[config.mk]
export PLATFORM = ihp-sg13g2
export DESIGN_NAME = multicycle_control
export DESIGN_NICKNAME = d
export VERILOG_FILES = /design/src/rtl/mc_pkg.sv /design/src/rtl/mc_op_decoder.sv /design/src/rtl/multicycle_control.sv
export SDC_FILE = /design/constraint.sdc
export NUM_CORES = 1
export LEC_CHECK = 0
export BUFFER_PORTS_ARGS = -buffer_cell sg13g2_buf_2
export CAP_MARGIN = 20
export CORE_MARGIN = 20
export CORE_UTILIZATION = 30
export CTS_CLUSTER_DIAMETER = 150
export CTS_CLUSTER_SIZE = 6
export DETAILED_ROUTE_END_ITERATION = 10
export PLACE_DENSITY = 0.52
export SLEW_MARGIN = 20
export SYNTH_ARGS = -nofsm -noshare
export SYNTH_HDL_FRONTEND = slang
export SYNTH_SLANG_ARGS = --single-unit
[constraint.sdc]
create_clock -name clock -period 2.41 [get_ports clock]
set_clock_uncertainty 0.15 [all_clocks]
set_input_delay 0.1205 -clock clock [delete_from_list [all_inputs] [get_ports clock]]
set_output_delay 0.1205 -clock clock [all_outputs]
set_load 0.03 [all_outputs]
[src/rtl/mc_pkg.sv]
// Shared encodings for the multicycle controller: FSM states, opcodes,
// ALU control codes and ALU B-operand selects.
package mc_pkg;

    localparam int unsigned IR_W     = 16;
    localparam int unsigned OP_W     = 4;
    localparam int unsigned ALUC_W   = 4;
    localparam int unsigned SRCB_W   = 2;
    localparam int unsigned CNT_W    = 16;
    localparam int unsigned STATE_W  = 3;

    typedef enum logic [STATE_W-1:0] {
        ST_IDLE   = 3'd0,
        ST_FETCH  = 3'd1,
        ST_DECODE = 3'd2,
        ST_EXEC   = 3'd3,
        ST_WB     = 3'd4,
        ST_BRANCH = 3'd5,
        ST_HALT   = 3'd6
    } state_t;

    localparam logic [OP_W-1:0] OP_ADD  = 4'b0000;
    localparam logic [OP_W-1:0] OP_SUB  = 4'b0001;
    localparam logic [OP_W-1:0] OP_AND  = 4'b0010;
    localparam logic [OP_W-1:0] OP_OR   = 4'b0011;
    localparam logic [OP_W-1:0] OP_NOR  = 4'b0100;
    localparam logic [OP_W-1:0] OP_NAND = 4'b0101;
    localparam logic [OP_W-1:0] OP_SLT  = 4'b0110;
    localparam logic [OP_W-1:0] OP_ADDI = 4'b0111;
    localparam logic [OP_W-1:0] OP_BEQ  = 4'b1000;
    localparam logic [OP_W-1:0] OP_BNE  = 4'b1001;

    localparam logic [IR_W-1:0] HALT_WORD = 16'hFFFF;

    // {ainvert, binvert, op[1:0]}
    localparam logic [ALUC_W-1:0] ALUC_AND  = 4'b0000;
    localparam logic [ALUC_W-1:0] ALUC_OR   = 4'b0001;
    localparam logic [ALUC_W-1:0] ALUC_ADD  = 4'b0010;
    localparam logic [ALUC_W-1:0] ALUC_SUB  = 4'b0110;
    localparam logic [ALUC_W-1:0] ALUC_SLT  = 4'b0111;
    localparam logic [ALUC_W-1:0] ALUC_NOR  = 4'b1100;
    localparam logic [ALUC_W-1:0] ALUC_NAND = 4'b1101;

    localparam logic [SRCB_W-1:0] SRCB_RD2    = 2'b00;
    localparam logic [SRCB_W-1:0] SRCB_TWO    = 2'b01;
    localparam logic [SRCB_W-1:0] SRCB_IMM    = 2'b10;
    localparam logic [SRCB_W-1:0] SRCB_IMM_SH = 2'b11;

endpackage

[src/rtl/mc_op_decoder.sv]
// Combinational opcode decoder: ALU operation, destination select and
// instruction class for the multicycle controller.
module mc_op_decoder
    import mc_pkg::*;
(
    input  logic [3:0] opcode,
    output logic [3:0] alu_ctrl,
    output logic       reg_dst,
    output logic       use_imm,
    output logic       is_branch,
    output logic       is_alu
);

    always_comb begin
        alu_ctrl  = ALUC_ADD;
        reg_dst   = 1'b0;
        use_imm   = 1'b0;
        is_branch = 1'b0;
        is_alu    = 1'b0;
        case (opcode)
            OP_ADD:  begin alu_ctrl = ALUC_ADD;  is_alu = 1'b1; reg_dst = 1'b1; end
            OP_SUB:  begin alu_ctrl = ALUC_SUB;  is_alu = 1'b1; reg_dst = 1'b1; end
            OP_AND:  begin alu_ctrl = ALUC_AND;  is_alu = 1'b1; reg_dst = 1'b1; end
            OP_OR:   begin alu_ctrl = ALUC_OR;   is_alu = 1'b1; reg_dst = 1'b1; end
            OP_NOR:  begin alu_ctrl = ALUC_NOR;  is_alu = 1'b1; reg_dst = 1'b1; end
            OP_NAND: begin alu_ctrl = ALUC_NAND; is_alu = 1'b1; reg_dst = 1'b1; end
            OP_SLT:  begin alu_ctrl = ALUC_SLT;  is_alu = 1'b1; reg_dst = 1'b1; end
            // addi writes IR[9:8] and takes the sign-extended immediate
            OP_ADDI: begin alu_ctrl = ALUC_ADD;  is_alu = 1'b1; use_imm = 1'b1; end
            OP_BEQ:  begin alu_ctrl = ALUC_SUB;  is_branch = 1'b1; end
            OP_BNE:  begin alu_ctrl = ALUC_SUB;  is_branch = 1'b1; end
            default: ;
        endcase
    end

endmodule

[src/rtl/multicycle_control.sv]
// Multicycle processor control FSM: fetch/decode/execute/writeback/branch
// sequencing with combinational datapath controls and a retired-instruction counter.
module multicycle_control
    import mc_pkg::*;
(
    input  logic        clock,
    input  logic        reset,
    input  logic        run,
    input  logic        imem_ready,
    input  logic [15:0] IR,
    input  logic        Zero,
    output logic        IRWrite,
    output logic        PCWrite,
    output logic        PCSrc,
    output logic        ALUSrcA,
    output logic [1:0]  ALUSrcB,
    output logic [3:0]  ALUControl,
    output logic        RegDst,
    output logic        RegWrite,
    output logic        halted,
    output logic [2:0]  state,
    output logic [15:0] instr_count
);

    state_t            state_q, state_d;
    logic [CNT_W-1:0]  instr_count_q, instr_count_d;
    logic              retire;

    logic [ALUC_W-1:0] dec_alu_ctrl;
    logic              dec_reg_dst;
    logic              dec_use_imm;
    logic              dec_is_branch;
    logic              dec_is_alu;

    mc_op_decoder u_op_decoder (
        .opcode    (IR[15:12]),
        .alu_ctrl  (dec_alu_ctrl),
        .reg_dst   (dec_reg_dst),
        .use_imm   (dec_use_imm),
        .is_branch (dec_is_branch),
        .is_alu    (dec_is_alu)
    );

    // State and counter advance on the falling clock edge.
    always_ff @(negedge clock or posedge reset) begin
        if (reset) begin
            state_q       <= ST_IDLE;
            instr_count_q <= '0;
        end else begin
            state_q       <= state_d;
            instr_count_q <= instr_count_d;
        end
    end

    always_comb begin
        state_d    = state_q;
        retire     = 1'b0;
        IRWrite    = 1'b0;
        PCWrite    = 1'b0;
        PCSrc      = 1'b0;
        ALUSrcA    = 1'b0;
        ALUSrcB    = SRCB_RD2;
        ALUControl = ALUC_AND;
        RegDst     = 1'b0;
        RegWrite   = 1'b0;
        halted     = 1'b0;
        case (state_q)
            ST_IDLE: begin
                if (run) state_d = ST_FETCH;
            end
            ST_FETCH: begin
                if (imem_ready) begin
                    IRWrite    = 1'b1;
                    PCWrite    = 1'b1;
                    ALUSrcB    = SRCB_TWO;
                    ALUControl = ALUC_ADD;
                    state_d    = ST_DECODE;
                end
            end
            ST_DECODE: begin
                // PC + (imm << 1) is captured by the datapath as the branch target
                ALUSrcB    = SRCB_IMM_SH;
                ALUControl = ALUC_ADD;
                if (IR == HALT_WORD) begin
                    state_d = ST_HALT;
                end else if (dec_is_alu) begin
                    state_d = ST_EXEC;
                end else if (dec_is_branch) begin
                    state_d = ST_BRANCH;
                end else begin
                    retire  = 1'b1;
                    state_d = ST_FETCH;
                end
            end
            ST_EXEC: begin
                ALUSrcA    = 1'b1;
                ALUSrcB    = dec_use_imm ? SRCB_IMM : SRCB_RD2;
                ALUControl = dec_alu_ctrl;
                state_d    = ST_WB;
            end
            ST_WB: begin
                ALUSrcA    = 1'b1;
                ALUSrcB    = dec_use_imm ? SRCB_IMM : SRCB_RD2;
                ALUControl = dec_alu_ctrl;
                RegWrite   = 1'b1;
                RegDst     = dec_reg_dst;
                retire     = 1'b1;
                state_d    = ST_FETCH;
            end
            ST_BRANCH: begin
                ALUSrcA    = 1'b1;
                ALUSrcB    = SRCB_RD2;
                ALUControl = ALUC_SUB;
                PCSrc      = 1'b1;
                PCWrite    = (IR[15:12] == OP_BNE) ? ~Zero : Zero;
                retire     = 1'b1;
                state_d    = ST_FETCH;
            end
            ST_HALT: begin
                halted = 1'b1;
            end
            default: begin
                state_d = ST_IDLE;
            end
        endcase
    end

    always_comb begin
        instr_count_d = instr_count_q;
        if (retire) instr_count_d = instr_count_q + CNT_W'(1);
    end

    assign state       = STATE_W'(state_q);
    assign instr_count = instr_count_q;

endmodule
==> metrics.txt, run 1 <==
Power Total=1.35 mW; core area=6550 µm²; Inserted Clock Buffers=5; Required @ worst endpoint=2.14 ns; CTS clk-pin slew, worst paths=0.03 ns; CP Cell Sequence=inv_4, nor3_2, a21oi_2, nor4_2, buf_2; WP buf/inv=2; worst path arrival time=2.12 ns; mapped cell area=2070 µm²; Well Taps=0; Port Buf Inserts=52; critical path fanouts, max=6; initial DRC count=50; max_cap viols=0; top routing layer in use=Metal4; CP endpoint kind=primary output; Synth cell types=31; Worst VDD drop=0.00329 V; # DRC=0; Row Count=21; largest cells by area after synthesis=dfrbpq_1 45%, xnor2_1 11%, nand3_1 4.8%; Crit-path slowest cell=dfrbpq_2; largest net degree at the start of global routing=9; flops & latches, synth=19; Crit path depth=5; crit-path leading delay family=simple AND/OR/NAND/NOR gates; Skew-Pair Late Insertion Delay=0.19 ns; PwrDens=462 nW/µm²; Setup violations, final=0; Initial Util=31.6%; detailed-route via count=1179; top-count cell post-synth=dfrbpq_1; final slew viol count=0; Metal3 routed WL=2230 µm; max-fanout violation count=0; worst hold stages=1; WL/cell=22.6 µm; Post-CTS Hold Fix Bufs=0; die height=123 µm; Avg Inst Size Synth=16.8 µm²; HP Class=register to register; Gate Count Post-Synth=123; Setup Slack @ Placement=-0.0340 ns; Mapped Nets=144; Fin. Hold Viols=0; unrepaired setup endpoints after global routing=yes; Post-DP HPWL=4020 µm; post-synth top area share=45.0%; H-tree depth=2; Max clock buf depth=2; Setup Crit Path Kind=register to primary output; ANT cells=0; vias per cell=5.31; drt first pass iters=4; first-pass GRT wire length=7980 µm; Slew @ Worst Pin=0.258 ns; Die ar.=15100 µm²; post-synth top area cell=dfrbpq_1; relative slew slack=89.7%; ys flop type=dfrbpq_1; Reg2Reg Depth=7; Metal4 wire len=46 µm; I/O pin count=53; Detail Route Antenna Nets=0; Nets=244; register area share after synthesis=45.0%; wl on Metal2=2740 µm; leakage power=238 nW; warnings from Yosys=1; share of post-route cells with drive strength above 1=35.6%; vias in the first global route=1272; setup ws final=0.0196 ns; Root Buffer=buf_4; Die W=123 µm; clk sinks=19; Setup TNS=0 ns; GRT Total Usage=4.65%; status=finished, final reports clean; antenna violations before repair=0; Placer Congestion=0.570; CP startpoint kind=register; max incr delay on CP=0.20 ns; Post-synth top cells=19 x dfrbpq_1, 16 x xnor2_1, 11 x nand3_1; wirelength, routed=5020 µm; P&R area growth vs syn=41.0%; CTS tree=done; Hold WS=0.124 ns; GR Overflow Total=0
[cells by family (layout without fill, tap and decap cells)]
| group | count (synthesis) | count (layout) | synth area share, % |
|---|---|---|---|
| AO/OA/AOI/OAI | 19 | 19 | 9.46 |
| buffers and inverters | 14 | 113 | 7.45 |
| flip-flops | 19 | 19 | 45.0 |
| AND/OR/NAND/NOR | 52 | 52 | 24.8 |
| XOR/XNOR | 19 | 19 | 13.3 |
[what timing repair did]
action	CTS	global route
setup buffers	6	2
setup endpoints to repair	6	7
resized for setup	5	5
pin swaps	2	3
[where the power goes]
part | internal (mW) | switching [mW]
combinational | 0.225 | 0.337
clock | 0.102 | 0.111
sequential | 0.525 | 0.0475
[cells in the final DEF, fill, tap and decap left out, drive strengths merged, types with 2 or more instances in the layout]
| master | n |
|---|---|
| inv | 28 |
| a221oi | 2 |
| xnor2 | 16 |
| and2 | 7 |
| a21o | 2 |
| dfrbpq | 19 |
| nand2b | 2 |
| nor2b | 2 |
| nor4 | 3 |
| a21oi | 8 |
| nand3 | 11 |
| nand2 | 8 |
| xor2 | 3 |
| a22oi | 3 |
| nor3 | 3 |
| nor2 | 3 |
| o21ai | 4 |
| nand4 | 6 |
| and4 | 3 |
| buf | 85 |
[stage by stage]
stage	instances	area (µm²)	utilization, %
floorplan	123	2140	-
global placement	190	2650	40.4
detailed placement	190	2650	40.4
CTS	220	2880	44.0
global route	222	2920	44.5
finish	222	2920	44.5
[layout make-up]
cell class	instances	area [µm²]
clock buffer	5	72.6
clock inverter	20	109
fill	433	3630
inverter	8	54.4
multi-input combinational	90	1050
sequential	19	936
timing repair buffer	80	700
[routing by layer]
metal / up-vias / track usage, %
Metal1: 647 / -
Metal2: 517 / 11.4
Metal3: 15 / 7.66
Metal4: 0 / 0
Metal5: - / 0
[final timing paths]
check | start | to | slack [ns]
max | state[2] | ALUControl[0] | 0.02
min | instr_count[15] | instr_count[15] | 0.12
max reg2reg | state[2] | instr_count[11] | 0.92
min reg2reg | instr_count[15] | instr_count[15] | 0.12
max in group asynchronous | reset | instr_count[0] | 0.55
min in group asynchronous | reset | instr_count[13] | 1.29
[state kept, by name (all words and copies together), names as in the netlist]
register     cells
instr_count     16
state            3
No activity file was read; power rests on OpenSTA's default activity.
==> run 2, diff against run 1 <==
- CORE_UTILIZATION: 30 -> 44
- PLACE_DENSITY: 0.52 -> 0.75
- clock period: 2.41 -> 2.15 ns (I/O delays scaled with it)
==> metrics.txt, run 2 (same netlist as run 1, synthesis figures left out) <==
status=finished with violations; failing checks=setup timing; core area=4380 µm² (-33%); ANT cells=0 (unchanged); Largest register FFs=16 (unchanged); commonest non-fill, non-tap cell in the layout=buf_2; Required @ worst endpoint=1.89 ns (-0.25 ns); first-pass GRT wire length=8070 µm (+1.1%); initial DRC count=95 (+90%); Placed Cells=195 (+2.6%); largest net degree at the start of global routing=9 (unchanged); CP endpoint kind=primary output; CTS clk-pin slew, worst paths=0.03 ns (about the same); Root Buffer=buf_2; share of post-route cells with drive strength above 1=37.0% (+1.4 points); max incr delay on CP=0.22 ns (+0.02 ns); unrepaired setup endpoints after global routing=yes; I/O pin count=53 (unchanged); Fin. Hold Viols=0 (unchanged); Setup violations, final=12 (+12); clk sinks=19 (unchanged); Initial Util=47.3% (+16 points); Port Buf Inserts=52 (unchanged); Crit-path slowest cell=dfrbpq_2; Post-DP HPWL=4040 µm (+0.63%); P&R area growth vs syn=45.8%; critical path fanouts, max=8 (+2); Setup Crit Path Kind=register to primary output; Final Non-Filler Cells=230 (+3.6%); sequential cell area=936 µm² (unchanged); max_cap viols=0 (unchanged); detailed-route via count=1242 (+5.3%); Inserted Clock Buffers=5 (unchanged); Skew-Pair Late Insertion Delay=0.23 ns (+0.04 ns); max-fanout violation count=0 (unchanged); Die W=109 µm (-12%); wirelength, routed=5230 µm (+4.2%); antenna violations before repair=0 (unchanged); Die ar.=11800 µm² (-22%); vias per cell=5.40 (+1.7%); area of the multi-input gates=1050 µm² (+0.17%); CTS tree=done; CP startpoint kind=register; # DRC=0 (unchanged); HP Class=register to register; WL/cell=22.7 µm (+0.58%); Slew @ Worst Pin=0.206 ns (-0.0526 ns); CP Cell Sequence=nor3_2, buf_2, nand2_2, buf_1, nor2b_1, buf_2; most frequent cell on the critical path=buf_2; Well Taps=0 (unchanged); Post-CTS Hold Fix Bufs=0 (unchanged); Placer Congestion=0.592 (+3.9%); fill count=221 (-49%); Nets=252 (+3.3%); GRT Total Usage=6.09% (+1.4 points); relative slew slack=91.8% (+2.1 points); H-tree depth=2 (unchanged); PwrDens=514 nW/µm² (+11%); final design utilization=68.9% (+24 points); GR Overflow Total=0 (unchanged); Max clock buf depth=2 (unchanged); Row Count=17 (-19%); Worst VDD drop=0.0188 V (+470%); final slew viol count=0 (unchanged); Hold WS=0.128 ns (+0.00420 ns); Worst R2R Setup Slack=0.67 ns (-0.25 ns); drt first pass iters=4 (unchanged); die height=109 µm (-12%); commonest non-fill, non-tap cells in the layout=59 x buf_2, 28 x buf_1, 25 x inv_1, 16 x xnor2_1, 16 x dfrbpq_1; Detail Route Antenna Nets=0 (unchanged); setup ws final=-0.193 ns (-0.213 ns); worst path arrival time=2.09 ns (-0.03 ns); vias in the first global route=1290 (+1.4%); Setup Slack @ Placement=-0.170 ns (-0.136 ns); leakage power=105 nW (-56%)
==> run 2: worst paths after layout <==
path,startpoint,to,cells past startpoint
worst max-delay path,state[0],RegDst,6
worst min-delay path,instr_count[15],instr_count[15],1
worst max register to register,state[0],instr_count[12],7
worst min register to register,instr_count[15],instr_count[15],1
max in group asynchronous,reset,instr_count[15],3
min in group asynchronous,reset,state[2],2
==> run 2: worst max-delay path: cells and delay by family, from the launching register on <==
family                 cells  cell delay (ns)
buffers and inverters      3             0.31
flip-flops                 1             0.22
AND/OR/NAND/NOR            3             0.25
==> run 2: power by group <==
part	switching, mW	total [mW]	internal [mW]
sequential	0.0595	0.648	0.588
clock	0.127	0.202	0.0752
combinational	0.394	0.701	0.306
total	0.581	1.55	0.970
==> run 2: cell type report <==
cell class                      count  share of cell area [%]
Clock inverter                     20                    3.61
Inverter                            8                    2.10
Multi-Input combinational cell     90                    34.7
Timing Repair Buffer               88                    27.0
Sequential cell                    19                    31.0
Clock buffer                        5                    1.50
==> run 2: repair_timing <==
item                       4_1_cts  5_1_grt
setup endpoints to repair       12       15
setup buffers                    5        6
pin swaps                        3        5
gates cloned                     0        0
resized for setup                7        9
==> run 2: per-layer routing <==
metal   wire [µm]  global-route usage (%)  up-vias
Metal5          0                       0        -
Metal4        136                   0.201        0
Metal3       2200                    9.05       29
Metal2       2890                    16.0      553
Metal1          -                       -      660
==> run 2: stage by stage <==
stage,instance area [µm²],TNS [ns],total power [mW]
3_3_place_gp,2710,-1.57,1.26
6_report,3020,-1.55,1.55
2_1_floorplan,2160,-1.44,1.07
3_5_place_dp,2710,-2.13,1.27
4_1_cts,2920,-1.33,1.48
5_1_grt,3020,-2.61,1.64
==> run 3, diff against run 2 <==
- CTS_BUF_LIST: unset -> sg13g2_buf_16
==> metrics.txt, run 3 (same netlist as run 1, synthesis figures left out) <==
Worst R2R End=instr_count[1]; Combinational Power Share=36.8% (-8.4 points); PwrDens=569 nW/µm² (+11%); Port Buf Inserts=52 (unchanged); CTS tree=done; critical path fanouts, max=5 (-3); max incr delay on CP=0.19 ns (-0.03 ns); power share of the sequential group=34.5% (-7.3 points); Worst R2R Setup Slack=0.68 ns (about the same); net switching share of the total power=33.1% (-4.4 points); worst hold stages=1 (unchanged); Root Buffer=buf_16; share of post-route cells with drive strength above 1=36.8% (-0.16 points); final design utilization=75.5% (+6.6 points); Power Total=1.88 mW (+21%); commonest non-fill, non-tap cell in the layout=buf_2; Die ar.=11800 µm² (unchanged); internal power=1.26 mW (+30%); max-fanout violation count=0 (unchanged); CTS clk-pin slew, worst paths=0.03 ns (about the same); initial DRC count=59 (-38%); Nets=253 (+0.40%); Post-DP HPWL=4040 µm (unchanged); Setup violations, final=10 (-2); first-pass GRT wire length=8240 µm (+2.0%); Metal4 wire len=189 µm (+39%); clk sinks=19 (unchanged); Well Taps=0 (unchanged); Reg2Reg Depth=7 (unchanged); setup ws final=-0.115 ns (+0.0783 ns); H-tree depth=2 (unchanged); antenna violations before repair=0 (unchanged); Hold Startpoint=instr_count[15]; Worst VDD drop=0.00953 V (-49%); CP endpoint kind=primary output; HP Class=register to register; Inserted Clock Buffers=5 (unchanged); # DRC=0 (unchanged); Die W=109 µm (unchanged); largest net degree at the start of global routing=9 (unchanged); CP startpoint kind=register; Metal3 routed WL=2180 µm (-0.73%); vias per cell=5.48 (+1.5%); Initial Util=47.3% (unchanged); Placer Congestion=0.592 (unchanged); Slew @ Worst Pin=0.212 ns (+0.00643 ns); wirelength, routed=5390 µm (+3.0%); WL/cell=23.3 µm (+2.6%); sequential cell area=936 µm² (unchanged); crit-path leading delay family=simple AND/OR/NAND/NOR gates; fill count=187 (-15%); leakage power=98.6 nW (-6.5%); GR Overflow Total=0 (unchanged); relative slew slack=91.5% (-0.26 points); GRT Total Usage=6.24% (+0.16 points); Skew-Pair Late Insertion Delay=0.18 ns (-0.05 ns); I/O pin count=53 (unchanged); CP Cell Sequence=inv_4, nor3_2, a21oi_2, nor4_2, buf_2; failing checks=setup timing; Psw=0.622 mW (+7.1%); area of the multi-input gates=1050 µm² (+0.17%); WP buf/inv=2 (-1); drt first pass iters=4 (unchanged); ANT cells=0 (unchanged); Required @ worst endpoint=1.89 ns (about the same); Row Count=17 (unchanged); max_cap viols=0 (unchanged); core area=4380 µm² (unchanged); Max clock buf depth=2 (unchanged); Crit-path slowest cell=dfrbpq_2; Setup Crit Path Kind=register to primary output; Post-CTS Hold Fix Bufs=0 (unchanged); P&R area growth vs syn=59.8%; Fin. Hold Viols=0 (unchanged); R2R Path Start=state[0]; commonest non-fill, non-tap cells in the layout=49 x buf_2, 29 x buf_1, 25 x inv_1, 16 x xnor2_1, 16 x dfrbpq_1; wl on Metal2=3010 µm (+4.2%); Setup TNS=-0.693 ns (+0.860 ns); final slew viol count=0 (unchanged); worst path arrival time=2.01 ns (-0.08 ns); Detail Route Antenna Nets=0 (unchanged); Setup Slack @ Placement=-0.170 ns (unchanged); clock share of power=28.7% (+16 points); detailed-route via count=1266 (+1.9%); worst hold endpoint=instr_count[15]; unrepaired setup endpoints after global routing=yes; status=finished with violations; die height=109 µm (unchanged); Largest register FFs=16 (unchanged); vias in the first global route=1272 (-1.4%)
[run 3: cell types whose count changed in the layout (fill, tap and decap cells not counted)]
| cell | before | now |
|---|---|---|
| buf_8 | 4 | 5 |
| buf_1 | 28 | 29 |
| buf_16 | 0 | 7 |
| nand2_2 | 3 | 2 |
| buf_4 | 2 | 4 |
| a21oi_1 | 6 | 5 |
| buf_2 | 59 | 49 |
| a21oi_2 | 2 | 3 |
| nand2_1 | 5 | 6 |
[run 3: metal layers]
| layer | GRT usage [%] | vias to the layer above | part of all wire, % |
|---|---|---|---|
| Metal1 | - | 664 | - |
| Metal2 | 17.2 | 568 | 56 |
| Metal3 | 8.87 | 34 | 41 |
| Metal4 | 0 | 0 | 3.5 |
| Metal5 | 0 | - | 0 |
[run 3: worst reg2reg max path: stages, from the launching register on]
cell and delay, ns:
dfrbpq_2 0.22, buf_2 0.09, nand2b_2 0.12, or4_1 0.23, buf_1 0.08, a221oi_1 0.20, buf_1 0.13, xor2_1 0.12
[run 3: how the worst max path moves through the flow]
stage | slack [ns] | cells past startpoint | end | from
6_report | -0.12 | 5 | ALUControl[0] | state[2]
5_1_grt | -0.17 | 5 | ALUControl[0] | state[2]
4_1_cts | -0.1 | 5 | ALUControl[1] | state[0]
3_5_place_dp | -0.17 | 7 | instr_count[7] | IR[15]
3_3_place_gp | -0.13 | 7 | instr_count[7] | IR[15]
2_1_floorplan | -0.17 | 4 | ALUControl[0] | state[2]
[run 3: power groups by stage]
stage	clock (mW)	combinational (mW)	sequential, mW
after floorplan	0.0396	0.325	0.709
after global placement	0.0396	0.573	0.646
after detailed placement	0.0396	0.583	0.648
after CTS	0.541	0.634	0.648
after global routing	0.580	0.740	0.656
final	0.540	0.693	0.649
[run 3: final cells by class]
cell class	instances	area share [%]
Clock buffer	5	6.86
Clock inverter	20	3.29
Inverter	8	1.92
Multi-Input combinational cell	90	31.8
Sequential cell	19	28.3
Timing Repair Buffer	89	27.9
[run 3: repair_timing]
item / in CTS / in global routing
pin swaps: 4 / 13
endpoints found under the hold margin: 0 / 0
setup endpoints to repair: 11 / 26
setup buffers: 3 / 10
cloned: 0 / 0
resized for setup: 8 / 15
[run 3: stage by stage]
stage          hold WS (ns)  cell area [µm²]  cells
2_1_floorplan         0.166             2160    123
3_3_place_gp          0.124             2710    195
3_5_place_dp          0.123             2710    195
4_1_cts               0.131             3100    222
5_1_grt               0.142             3310    231
6_report              0.126             3310    231
